## src/rtl/connect_count_feeder_pkg.sv

```systemverilog
// rtl/connect_count_feeder_pkg.sv - shared widths and types for the connected-component feeder
package connect_count_feeder_pkg;

   localparam int GRAPH_WIDTH = 128;
   localparam int COUNT_WIDTH = 6;

   typedef logic [GRAPH_WIDTH-1:0] graph_t;
   typedef logic [COUNT_WIDTH-1:0] count_t;

endpackage

```

## src/rtl/connect_count_feeder_fifo.sv

```systemverilog
// rtl/connect_count_feeder_fifo.sv - synchronous FIFO with registered full/empty and occupancy
module feeder_fifo #(
   parameter int WIDTH = 8,
   parameter int DEPTH = 4
) (
   input  logic                       clk,
   input  logic                       rst,
   input  logic                       i_push,
   input  logic [WIDTH-1:0]           i_data,
   input  logic                       i_pop,
   output logic [WIDTH-1:0]           o_data,
   output logic                       o_full,
   output logic                       o_empty,
   output logic [$clog2(DEPTH+1)-1:0] o_count
);

   localparam int AW = $clog2(DEPTH);
   localparam int CW = $clog2(DEPTH + 1);
   localparam logic [CW-1:0] DEPTH_C = CW'(DEPTH);

   logic [WIDTH-1:0] r_mem [DEPTH];
   logic [AW-1:0]    r_wr_ptr;
   logic [AW-1:0]    r_rd_ptr;
   logic [CW-1:0]    r_count;
   logic             r_full;
   logic             r_empty;
   logic [CW-1:0]    w_count_nxt;
   logic             w_do_push;
   logic             w_do_pop;

   // Overflow/underflow requests are dropped rather than corrupting pointers.
   assign w_do_pop  = i_pop & !r_empty;
   assign w_do_push = i_push & !r_full;

   always_comb begin
      w_count_nxt = r_count;
      if (w_do_push && !w_do_pop) begin
         w_count_nxt = r_count + CW'(1);
      end else if (!w_do_push && w_do_pop) begin
         w_count_nxt = r_count - CW'(1);
      end
   end

   always_ff @(posedge clk) begin
      if (rst) begin
         r_wr_ptr <= '0;
         r_rd_ptr <= '0;
         r_count  <= '0;
         r_full   <= 1'b0;
         r_empty  <= 1'b1;
      end else begin
         if (w_do_push) begin
            r_wr_ptr <= r_wr_ptr + AW'(1);
         end
         if (w_do_pop) begin
            r_rd_ptr <= r_rd_ptr + AW'(1);
         end
         r_count <= w_count_nxt;
         r_full  <= (w_count_nxt == DEPTH_C);
         r_empty <= (w_count_nxt == '0);
      end
   end

   always_ff @(posedge clk) begin
      if (w_do_push) begin
         r_mem[r_wr_ptr] <= i_data;
      end
   end

   assign o_data  = r_mem[r_rd_ptr];
   assign o_full  = r_full;
   assign o_empty = r_empty;
   assign o_count = r_count;

endmodule

```

## src/rtl/connect_count_feeder.sv

```systemverilog
// rtl/connect_count_feeder.sv - feeds jobs to the connected-component core and buffers its results
module connect_count_feeder
   import connect_count_feeder_pkg::*;
#(
   parameter int EXTRA_DATA_WIDTH  = 10,
   parameter int DATA_IN_LATENCY   = 4,
   parameter int JOB_FIFO_DEPTH    = 4,
   parameter int RESULT_FIFO_DEPTH = 16
) (
   input  logic                        clk,
   input  logic                        rst,
   input  logic                        jobValid,
   output logic                        jobReady,
   input  logic [GRAPH_WIDTH-1:0]      jobGraph,
   input  logic [EXTRA_DATA_WIDTH-1:0] jobExtraData,
   input  logic                        coreRequest,
   output logic                        coreStart,
   output logic [GRAPH_WIDTH-1:0]      coreGraph,
   output logic [COUNT_WIDTH-1:0]      coreCountInit,
   output logic [EXTRA_DATA_WIDTH-1:0] coreExtraData,
   input  logic                        coreDone,
   input  logic [COUNT_WIDTH-1:0]      coreCount,
   input  logic [EXTRA_DATA_WIDTH-1:0] coreTag,
   output logic                        resultValid,
   input  logic                        resultReady,
   output logic [COUNT_WIDTH-1:0]      resultCount,
   output logic [EXTRA_DATA_WIDTH-1:0] resultExtraData
);

   localparam int JOB_W  = GRAPH_WIDTH + EXTRA_DATA_WIDTH;
   localparam int RES_W  = COUNT_WIDTH + EXTRA_DATA_WIDTH;
   localparam int PIPE_W = 1 + JOB_W;
   localparam int JCW    = $clog2(JOB_FIFO_DEPTH + 1);
   localparam int RCW    = $clog2(RESULT_FIFO_DEPTH + 1);
   localparam int RCW1   = RCW + 1;
   localparam logic [JCW-1:0] JOB_DEPTH_C = JCW'(JOB_FIFO_DEPTH);
   localparam logic [RCW:0]   RES_DEPTH_C = RCW1'(RESULT_FIFO_DEPTH);

   logic              w_job_push;
   logic              w_job_full;
   logic              w_job_empty;
   logic [JOB_W-1:0]  w_job_data;
   logic [JCW-1:0]    w_job_count;
   logic              w_issue;
   logic              w_credit_ok;
   logic              w_res_full;
   logic              w_res_empty;
   logic              w_res_pop;
   logic [RES_W-1:0]  w_res_data;
   logic [RCW-1:0]    w_res_count;
   logic [PIPE_W-1:0] r_pipe [DATA_IN_LATENCY];
   logic [RCW-1:0]    r_in_flight;

   assign jobReady   = !rst & !w_job_full;
   assign w_job_push = jobValid & jobReady;

   feeder_fifo #(
      .WIDTH (JOB_W),
      .DEPTH (JOB_FIFO_DEPTH)
   ) u_job_fifo (
      .clk     (clk),
      .rst     (rst),
      .i_push  (w_job_push),
      .i_data  ({jobGraph, jobExtraData}),
      .i_pop   (w_issue),
      .o_data  (w_job_data),
      .o_full  (w_job_full),
      .o_empty (w_job_empty),
      .o_count (w_job_count)
   );

   // Every issued job reserves a result slot until its result leaves the buffer.
   assign w_credit_ok = ({1'b0, r_in_flight} + {1'b0, w_res_count}) < RES_DEPTH_C;
   assign w_issue     = coreRequest & !w_job_empty & w_credit_ok & !rst;

   always_ff @(posedge clk) begin
      if (rst) begin
         for (int i = 0; i < DATA_IN_LATENCY; i++) begin
            r_pipe[i] <= '0;
         end
      end else begin
         r_pipe[0] <= w_issue ? {1'b1, w_job_data} : '0;
         for (int i = 1; i < DATA_IN_LATENCY; i++) begin
            r_pipe[i] <= r_pipe[i-1];
         end
      end
   end

   assign {coreStart, coreGraph, coreExtraData} = r_pipe[DATA_IN_LATENCY-1];
   assign coreCountInit = '0;

   always_ff @(posedge clk) begin
      if (rst) begin
         r_in_flight <= '0;
      end else begin
         case ({w_issue, coreDone})
            2'b10:   r_in_flight <= r_in_flight + RCW'(1);
            2'b01:   r_in_flight <= r_in_flight - RCW'(1);
            default: r_in_flight <= r_in_flight;
         endcase
      end
   end

   assign resultValid = !w_res_empty;
   assign w_res_pop   = resultValid & resultReady;

   feeder_fifo #(
      .WIDTH (RES_W),
      .DEPTH (RESULT_FIFO_DEPTH)
   ) u_res_fifo (
      .clk     (clk),
      .rst     (rst),
      .i_push  (coreDone),
      .i_data  ({coreCount, coreTag}),
      .i_pop   (w_res_pop),
      .o_data  (w_res_data),
      .o_full  (w_res_full),
      .o_empty (w_res_empty),
      .o_count (w_res_count)
   );

   assign resultCount     = w_res_data[EXTRA_DATA_WIDTH +: COUNT_WIDTH];
   assign resultExtraData = w_res_data[EXTRA_DATA_WIDTH-1:0];

   // A result with no reserved slot means the core and feeder disagree about outstanding work.
   always_ff @(posedge clk) begin
      if (!rst) begin
         if (coreDone) begin
            assert (!w_res_full) else $fatal(1, "coreDone with result buffer full");
            assert (r_in_flight != '0) else $fatal(1, "coreDone with no job in flight");
         end
         assert (w_job_count <= JOB_DEPTH_C) else $fatal(1, "job buffer occupancy out of range");
      end
   end

endmodule

```

## config.mk

```make
export PLATFORM = asap7
export DESIGN_NAME = connect_count_feeder
export DESIGN_NICKNAME = d
export VERILOG_FILES = /design/src/rtl/connect_count_feeder_pkg.sv /design/src/rtl/connect_count_feeder_fifo.sv /design/src/rtl/connect_count_feeder.sv
export SDC_FILE = /design/constraint.sdc
export NUM_CORES = 1
export LEC_CHECK = 0
export ABC_AREA = 1
export BUFFER_PORTS_ARGS = -buffer_cell BUFx2_ASAP7_75t_R
export CORE_MARGIN = 1.2
export CORE_UTILIZATION = 40
export CORNER = BC
export CTS_BUF_LIST = BUFx8_ASAP7_75t_R
export DETAILED_ROUTE_END_ITERATION = 10
export PLACE_DENSITY_LB_ADDON = 0.05
export SLEW_MARGIN = 20
export SYNTH_ARGS = -nofsm -noshare
export SYNTH_HDL_FRONTEND = slang
export SYNTH_SLANG_ARGS = --single-unit
```

## constraint.sdc

```tcl
# times in ps, capacitances in fF
create_clock -name clk -period 620 [get_ports clk]
set_input_delay 31 -clock clk [delete_from_list [all_inputs] [get_ports clk]]
set_output_delay 31 -clock clk [all_outputs]
set_load 2 [all_outputs]
```

==> impl_metrics.py, run 1 <==
metrics = {
    "detailed_routing": {
        "vias": 47030,
        "drt-wirelength-per-cell_um": 2.338,
        "routed_wl_um": 16010,
        "first_pass_iters": 4,
        "initialDrtViolationCount": 871,
        "drc": 0,
        "viasPerCell": 6.869,
        "final_antenna_net_count": 0,
    },
    "critical_path": {
        "worst-endpoint-arrival_ps": 351,
        "max_stage_delay_ps": 41,
        "crit_fanout": 33,
        "cp_num_cells": 7,
        "crit_family": "buffers and inverters",
        "path_class": "reg -> out",
        "reg2regPathDepth": 5,
        "worst-path-buf-inv": 4,
        "path_cells": "BUFx3 -> INVx1 -> BUFx3 -> AO21x1 -> NAND2x1 -> AO22x1 -> BUFx2",
        "cp.required_ps": 589,
        "cp-start-kind": "flip-flop",
        "cp_slowest_cell": "INVx1",
        "critPathCaptureType": "primary output",
        "crit_top_cell": "BUFx3",
    },
    "pwr": {
        "switching_share_pct": 25.30,
        "p_sw_mw": 2.266,
        "cellPowerDensity_nw_per_um2": 10280,
        "clkPwrFrac_pct": 31.8,
        "p_int_mw": 6.692,
        "power_leakage_nw": 523.3,
        "ir_worst_vdd_mv": 4.123,
        "combPwrFrac_pct": 17.6,
        "p_seq_share_pct": 50.6,
    },
    "floorplan": {
        "io_pins": 323,
        "die_area_sq_um": 2111,
        "initial_core_util_pct": 40.40,
        "placementRows": 160,
        "die_w_um": 45.95,
        "die_h_um": 45.95,
        "core_sq_um": 1878,
    },
    "run": {
        "maxCapViolations": 0,
    },
    "place": {
        "place.gp.congestion": 0.5245,
        "dpl_cell_area_sq_um": 762.5,
        "hpwlAfterDp_um": 8960,
        "port_buffers": 316,
        "place_ws_ps": 137.7,
    },
    "logic_synthesis": {
        "synthArstFlopShare_pct": 0,
        "yosys.area.top_type": "DFFHQNx1",
        "synthTopCellsByArea": "DFFHQNx1 (54%), AO21x1 (13%), NOR2x1 (12%)",
        "yosys-top-cells-count": "DFFHQNx1 (1399), AO21x1 (1111), NOR2x1 (1047)",
        "synth-warning-count": 1,
        "netlist_area_sq_um": 758.6,
        "ys_ff_latch": 1399,
        "syn_inst": 5282,
        "yosysTopAreaCellShare_pct": 53.78,
        "ys_seq_area_share_pct": 53.78,
        "syn_avg_cell_area_sq_um": 0.1436,
        "yosysMostFrequentCell": "DFFHQNx1",
        "synth.distinct_cells": 33,
        "ys.flop_type": "DFFHQNx1",
    },
    "clocking": {
        "clk_latency_ps": 84,
        "tritoncts": "built",
        "ctsResizeCount": 0,
        "cts_setup_buffers": 0,
        "ctsLongestPathBuffers": 3,
        "htreeDepth": 4,
        "cts.sinks": 1399,
        "clock-root-buffer": "BUFx8",
        "clkTransAtPathRegs_ps": 12,
        "numCtsBuffers": 166,
    },
    "sta": {
        "hold_violations": 0,
        "skew_ps": 6.366,
        "post-route-period-util_pct": 61.69,
        "tns_ps": 0,
        "finalMaxSlewViolations": 0,
        "slew_headroom_pct": 28.90,
        "layout_setup_ws_ps": 237.5,
        "max_slew.worst_pin.slew_ps": 227.5,
        "finalCriticalPeriod_ps": 382.5,
        "rsz0062_at_grt": "false",
        "setup_viol": 0,
        "max_freq_mhz": 2615,
    },
    "global_route": {
        "grt_max_degree": 115,
        "grt_use_total_pct": 9.034,
        "grt_pass1_vias": 44850,
        "grt_overflow": 0,
        "grt_pass1_wl_um": 24560,
    },
    "worst_hold_path": {
        "hp-start": "jobGraph[24]",
        "hold_class": "in -> reg",
        "min_path_cells": 6,
    },
    "finish": {
        "synthToLayoutAreaGrowth_pct": 14.92,
        "drive_above_1_share_pct": 30.42,
        "n_antenna_cell": 0,
        "final_area_sq_um": 871.8,
        "final_nets": 6489,
    },
    "outcome": {
        "status": "completed",
    },
}
placed cells by master, fill, tap and decap left out, types with 4 or more instances in the layout:
cell type	instances
NOR2x1	1047
AO21x1	1111
TIELOx1	6
AND3x4	4
AOI22x1	6
BUFx16f	4
INVx3	11
AOI21x1	285
DFFHQNx1	1396
BUFx2	1193
BUFx6f	31
BUFx3	44
INVx1	263
OA21x2	390
AO21x2	10
AO221x1	10
NAND2x1	298
OAI21x1	14
BUFx8	220
INVx2	14
AND2x2	15
AND3x1	28
AO22x1	10
INVx4	5
BUFx10	5
cells by family (layout without fill, tap and decap cells):
group	Yosys count	count (layout)	synth area share (%)
xor gates and xnor gates	6	6	0.1268
buffers and inverters	631	1790	6.458
and+or+nand+nor	1406	1406	16.29
DFF	1399	1399	53.78
adders and majority gates	2	2	0.05382
other	1	6	0.005766
AOI/OAI and AO/OA	1837	1837	23.29
final cells by class:
cell class,count,area [sq um]
Multi-Input combinational cell,3251,302.1
Inverter,225,9.958
Tap cell,401,11.69
Fill cell,9497,1006
Clock buffer,219,38.32
Tie cell,6,0.2624
Timing Repair Buffer,1278,97.82
Clock inverter,68,3.601
Sequential cell,1399,408.0
final timing paths:
kind                                                           to  slack (ps)
worst max-delay path                           resultExtraData[0]         238
worst min-delay path            u_job_fifo.r_mem[1][34]$_DFFE_PP_          14
worst max register to register           r_pipe[0][40]$_SDFF_PP0_         241
worst min register to register           r_pipe[3][52]$_SDFF_PP0_          28
timing repair:
item | 4_1_cts | 5_1_grt
endpoints found under the setup margin | 0 | 0
hold buffers | 878 | 0
hold endpoints to repair | 881 | 0
routing by layer:
| metal | track usage, % | routed length (um) |
|---|---|---|
| M6 | 0 | 0 |
| M7 | 0 | 0 |
| M3 | 17.51 | 7390 |
| M4 | 1.996 | 840 |
| M5 | 2.057 | 462 |
| M2 | 22.68 | 7313 |
registers in the layout, indices dropped and copies added (netlist names), named ones only:
signal and count:
u_res_fifo.o_empty 1, u_job_fifo.o_empty 1, u_job_fifo.r_wr_ptr 2, u_job_fifo.o_count 3, u_res_fifo.o_full 1, u_job_fifo.o_full 1
r_in_flight 5, u_res_fifo.r_wr_ptr 4, u_res_fifo.r_mem 256, r_pipe 556, u_job_fifo.r_rd_ptr 2, u_res_fifo.r_rd_ptr 4
u_job_fifo.r_mem 552, u_res_fifo.o_count 5
power groups by stage:
stage | clock network [mW] | logic [mW] | registers (mW)
2_1_floorplan | 0 | 1.25 | 4.60
3_3_place_gp | 0 | 1.37 | 4.64
3_5_place_dp | 0 | 1.38 | 4.64
4_1_cts | 2.90 | 1.58 | 4.53
5_1_grt | 3.01 | 1.66 | 4.56
6_report | 2.85 | 1.58 | 4.53
per-stage QoR:
stage | std cells | hold slack, ps | total power, mW | util [%]
6_report | 6847 | 13.97 | 8.959 | 46.42
3_5_place_dp | 5666 | 33.03 | 6.012 | 40.60
5_1_grt | 6847 | 3.785 | 9.232 | 46.42
4_1_cts | 6831 | 0.05880 | 9.013 | 46.25
2_1_floorplan | 5287 | 29.88 | 5.853 | -
3_3_place_gp | 5666 | 32.90 | 6.008 | 40.60
worst min-delay path, delay by kind of cell:
kind            cells  cell delay, ps
buf+inv             5              63
compound gates      1              15
Power figures use the tool's default switching activity.
==> run 2: changes to the inputs <==
- clock period: 620 -> 370 ps (I/O delays scaled with it)
==> run 2 against run 1 <==
Compared with the run above:
- critical path depth grew 6
- register-to-register slack lost 140 ps
- setup slack lost 230 ps
- clock skew grew 0.67 ps
- die area is the same
- wire length grew 0.71%
- clock power grew 64%
- non-clock buffer count grew 198
- worst hold slack lost 0.40 ps
==> impl_metrics.py, run 2 (synthesis results as in run 1) <==
metrics = {
    "pwr": {
        "cellPowerDensity_nw_per_um2": 16860,
        "power_leakage_nw": 533.1,
        "ir_worst_vdd_mv": 6.733,
    },
    "finish": {
        "reg_top3": "r_pipe: 556 flops, u_job_fifo.r_mem: 552 flops, u_res_fifo.r_mem: 256 flops",
        "final_area_sq_um": 886.6,
        "nFillCells": 9676,
        "synthToLayoutAreaGrowth_pct": 16.87,
        "final_nets": 6685,
        "final_cell_mix": "DFFHQNx1 (1396), BUFx2 (1356), AO21x1 (1111)",
        "top_register": "r_pipe",
        "largest_reg_flops": 556,
        "final_common_cell": "DFFHQNx1",
        "n_antenna_cell": 0,
        "drive_above_1_share_pct": 32.35,
    },
    "global_route": {
        "grt_use_total_pct": 9.086,
        "grt_max_degree": 103,
        "grt_pass1_vias": 45250,
        "grt_pass1_wl_um": 24720,
        "grt_overflow": 0,
    },
    "worst_hold_path": {
        "hp-start": "jobGraph[22]",
        "hold_class": "in -> reg",
    },
    "place": {
        "dpl_cell_area_sq_um": 768.3,
        "place.gp.congestion": 0.5294,
        "port_buffers": 316,
        "hpwlAfterDp_um": 9255,
    },
    "critical_path": {
        "path_class": "in -> reg",
        "cp.required_ps": 445,
        "worst-endpoint-arrival_ps": 434,
        "r2r-start": "u_res_fifo.o_count[1]$_SDFF_PP0_",
        "crit_fanout": 56,
        "cp-start-kind": "primary input",
        "setup.worst_path.start": "rst",
        "critPathCaptureType": "flip-flop",
    },
    "run": {
        "maxCapViolations": 0,
    },
    "detailed_routing": {
        "vias": 47950,
        "drt-wirelength-per-cell_um": 2.286,
        "drc": 0,
        "viasPerCell": 6.801,
        "first_pass_iters": 4,
        "routed_wl_um": 16120,
        "initialDrtViolationCount": 960,
        "final_antenna_net_count": 0,
    },
    "sta": {
        "finalMaxSlewViolations": 0,
        "slew_headroom_pct": 29.57,
        "max_slew.worst_pin.slew_ps": 225.4,
        "tns_ps": 0,
        "whs_ps": 13.56,
        "post-route-period-util_pct": 97.15,
        "skew_ps": 7.040,
        "max_freq_mhz": 2782,
        "setup_viol": 0,
        "rsz0062_at_grt": "false",
        "hold_violations": 0,
        "finalCriticalPeriod_ps": 359.4,
    },
    "clocking": {
        "clkTransAtPathRegs_ps": 13,
        "ctsLongestPathBuffers": 3,
        "tritoncts": "built",
        "numCtsBuffers": 164,
        "htreeDepth": 4,
        "cts.sinks": 1399,
        "clk_latency_ps": 86,
        "clock-root-buffer": "BUFx8",
    },
    "floorplan": {
        "die_h_um": 45.95,
        "die_w_um": 45.95,
        "initial_core_util_pct": 40.40,
        "io_pins": 323,
        "die_area_sq_um": 2111,
        "placementRows": 160,
        "core_sq_um": 1878,
    },
    "outcome": {
        "status": "completed",
    },
}
run 2: cell type report:
cell class                 count  area (sq um)  share of cell area [%]
inverter                     225         9.973                   1.125
clock buffer                 208         36.39                   4.105
multi-input combinational   3251         302.1                   34.07
timing repair buffer        1476         113.8                   12.84
tap                          401         11.69                   1.319
clock inverter                85         4.359                  0.4917
sequential                  1399         408.0                   46.02
tie                            6        0.2624                 0.02960
run 2: routing by layer:
layer  up-vias  track usage (%)  routed length, um
M7           -                0                  0
M6           0                0                  0
M5           0            2.062                458
M4         420            2.163                948
M3        1595            17.60               7449
M2       26210            22.69               7265
M1       19730                -                  -
run 2: final timing paths:
path | endpoint | slack, ps | depth (start not counted)
worst min register to register | r_pipe[1][85]$_SDFF_PP0_ | 29 | 1
worst min-delay path | u_job_fifo.r_mem[1][32]$_DFFE_PP_ | 14 | 7
worst max register to register | r_in_flight[4]$_SDFFE_PP0P_ | 97 | 12
worst max-delay path | u_job_fifo.r_mem[3][75]$_DFFE_PP_ | 11 | 13
run 2: report_power, final:
group	switching (mW)	internal (mW)
Sequential	0.597	6.99
Combinational	1.14	1.55
Clock	2.08	2.58
run 2: timing repair:
item / CTS / global route
setup buffers: 0 / 1
gates resized for setup: 1 / 0
hold buffers: 1039 / 2
hold endpoints to repair: 968 / 22
setup endpoints to repair: 14 / 12
run 2: critical path, cell delays in order:
cell	delay [ps]
BUFx2	11
BUFx2	12
BUFx2	12
BUFx2	13
BUFx8	19
BUFx2	48
INVx2	56
AND3x1	55
AND3x4	72
BUFx3	39
NOR2x1	11
AO21x1	16
BUFx2	13
run 2: stage by stage:
stage                     util (%)  power, mW  worst slack (ps)  instances
after floorplan                  -      9.807             122.0       5287
after global placement       40.91      10.08             54.59       5711
after detailed placement     40.91      10.09             51.28       5711
after CTS                    47.11      15.03            0.1564       7043
after global routing         47.21      15.40            0.7895       7051
final                        47.21      14.95             10.56       7051
==> run 3: changes to the inputs <==
==> constraint.sdc (replaced) <==
# times in ps, capacitances in fF
create_clock -name clk -period 370 [get_ports clk]
set_input_delay 55.5 -clock clk [delete_from_list [all_inputs] [get_ports clk]]
set_output_delay 55.5 -clock clk [all_outputs]
set_load 2 [all_outputs]
==> run 3 against run 2 <==
Compared with the run above:
- worst hold slack better by 1.3 ps
- final cell count is 7.5% lower
- global-route usage is 0.23 points lower
- sequential cell count unchanged
- cell area fell by 4.1%
- clock skew rose by 0.94 ps
- clock power about the same
- sequential power is essentially flat
- fmax about the same
- critical path depth decreased by 5
- critical path type is now reg -> out
- largest power group unchanged
==> impl_metrics.py, run 3 (synthesis results as in run 1) <==
metrics = {
    "detailed_routing": {
        "drc": 0,
        "initialDrtViolationCount": 709,
        "viasPerCell": 7.017,
        "final_antenna_net_count": 0,
        "drt-wirelength-per-cell_um": 2.423,
        "first_pass_iters": 4,
        "vias": 45770,
        "routed_wl_um": 15810,
    },
    "finish": {
        "final_util_pct": 45.28,
        "reg_top3": "r_pipe: 556 flops, u_job_fifo.r_mem: 552 flops, u_res_fifo.r_mem: 256 flops",
        "final_cell_mix": "DFFHQNx1 (1396), AO21x1 (1111), NOR2x1 (1047)",
        "top_register": "r_pipe",
        "synthToLayoutAreaGrowth_pct": 12.09,
        "final_area_sq_um": 850.3,
        "n_antenna_cell": 0,
        "largest_reg_flops": 556,
        "final_common_cell": "DFFHQNx1",
        "final_nets": 6160,
        "drive_above_1_share_pct": 26.43,
    },
    "critical_path": {
        "critPathCaptureType": "primary output",
        "crit_fanout": 41,
        "cp-start-kind": "flip-flop",
        "path_class": "reg -> out",
        "reg2reg_slack_ps": 100,
        "cp.required_ps": 315,
        "max_stage_delay_ps": 56,
        "reg2regPathDepth": 12,
        "r2r-start": "u_res_fifo.o_count[1]$_SDFF_PP0_",
        "cp_slowest_cell": "DFFHQNx3",
        "worst-endpoint-arrival_ps": 304,
        "crit_family": "compound AO/OA/AOI/OAI gates",
        "crit_top_cell": "AO21x1",
        "cp_num_cells": 8,
        "worst-path-buf-inv": 3,
        "path_cells": "INVx4 -> BUFx12f -> AO21x1 -> AO21x1 -> AO21x1 -> NAND2x1 -> AO22x1 -> BUFx2",
        "r2r-end": "r_in_flight[4]$_SDFFE_PP0P_",
    },
    "sta": {
        "finalCriticalPeriod_ps": 359.1,
        "rsz0062_at_grt": "true",
        "post-route-period-util_pct": 97.06,
        "tns_ps": 0,
        "setup_viol": 0,
        "slew_headroom_pct": 36.86,
        "skew_ps": 7.981,
        "max_freq_mhz": 2785,
        "max_slew.worst_pin.slew_ps": 202.0,
        "whs_ps": 14.86,
        "finalMaxSlewViolations": 0,
        "hold_violations": 0,
    },
    "worst_hold_path": {
        "hold_class": "in -> reg",
        "holdPathEnd": "u_job_fifo.r_mem[2][28]$_DFFE_PP_",
        "hp-start": "jobGraph[18]",
        "min_path_cells": 4,
    },
    "clocking": {
        "tritoncts": "built",
        "cts.sinks": 1399,
        "htreeDepth": 4,
        "ctsLongestPathBuffers": 3,
        "clkTransAtPathRegs_ps": 11,
        "clock-root-buffer": "BUFx8",
        "clk_latency_ps": 87,
        "numCtsBuffers": 166,
    },
    "floorplan": {
        "die_w_um": 45.95,
        "io_pins": 323,
        "die_area_sq_um": 2111,
        "initial_core_util_pct": 40.40,
        "die_h_um": 45.95,
        "placementRows": 160,
        "core_sq_um": 1878,
    },
    "pwr": {
        "power_leakage_nw": 513.3,
        "cellPowerDensity_nw_per_um2": 17470,
        "ir_worst_vdd_mv": 6.184,
    },
    "place": {
        "hpwlAfterDp_um": 9352,
        "port_buffers": 316,
        "place.gp.congestion": 0.5292,
        "dpl_cell_area_sq_um": 769.7,
    },
    "global_route": {
        "grt_overflow": 0,
        "grt_pass1_wl_um": 23960,
        "grt_pass1_vias": 42850,
        "grt_max_degree": 82,
        "grt_use_total_pct": 8.860,
    },
    "run": {
        "maxCapViolations": 0,
    },
    "outcome": {
        "status": "completed",
    },
}
[run 3: cell count changes in the layout (fill, tap and decap cells not counted), sizes merged]
cell,change
BUF,-524
CKINVDC,+1
INV,-5
[run 3: worst max-delay path by stage]
stage	from	endpoint	slack, ps
after global routing	flip-flop	resultExtraData[4]	-9
after detailed placement	rst	r_in_flight[3]$_SDFFE_PP0P_	45
after global placement	rst	r_in_flight[3]$_SDFFE_PP0P_	44
after CTS	flip-flop	resultExtraData[9]	0.6
after floorplan	rst	r_in_flight[4]$_SDFFE_PP0P_	105
final	flip-flop	resultExtraData[4]	11
[run 3: layer usage]
layer | vias up | global-route usage [%] | routed length, um
M3 | 1429 | 17.12 | 7275
M7 | - | 0 | 0
M6 | 0 | 0 | 0
M1 | 18680 | - | -
M5 | 2 | 2.191 | 510
M2 | 25230 | 21.95 | 7147
M4 | 430 | 2.172 | 872
[run 3: layout make-up]
cell class              instances  area (sq um)
multi-input cells            3251         302.1
flip-flops and latches       1399         408.0
tie cells                       6        0.2624
well taps                     401         11.69
fillers                      9334          1028
clock buffers                 211         36.92
clock inverters                81         4.491
repair buffers                949         76.88
inverters                     225         9.987
[run 3: what timing repair did]
action                                  CTS  global route
resized for setup                         9            15
gates cloned                              0             2
endpoints found under the setup margin   16            15
hold buffers                            508             0
pin swaps                                 0             3
setup buffers                             3             2
hold endpoints to repair                789             0
[run 3: metrics by stage]
stage	instances	total power [mW]	setup slack, ps
floorplan	5287	9.807	105.2
global placement	5713	10.08	43.69
detailed placement	5714	10.09	45.11
CTS	6517	14.93	0.5774
global route	6523	15.31	-9.100
finish	6523	14.86	10.88
[run 3: report_power, final]
part / internal [mW] / switching [mW] / total, mW
clock: 2.62 / 2.08 / 4.70
sequential: 6.99 / 0.599 / 7.59
combinational: 1.45 / 1.12 / 2.56
total: 11.1 / 3.80 / 14.9
[run 3: worst min-delay path, cell delays in order]
cell and delay [ps]:
BUFx2 11, BUFx2 12, BUFx2 15, AO21x1 15
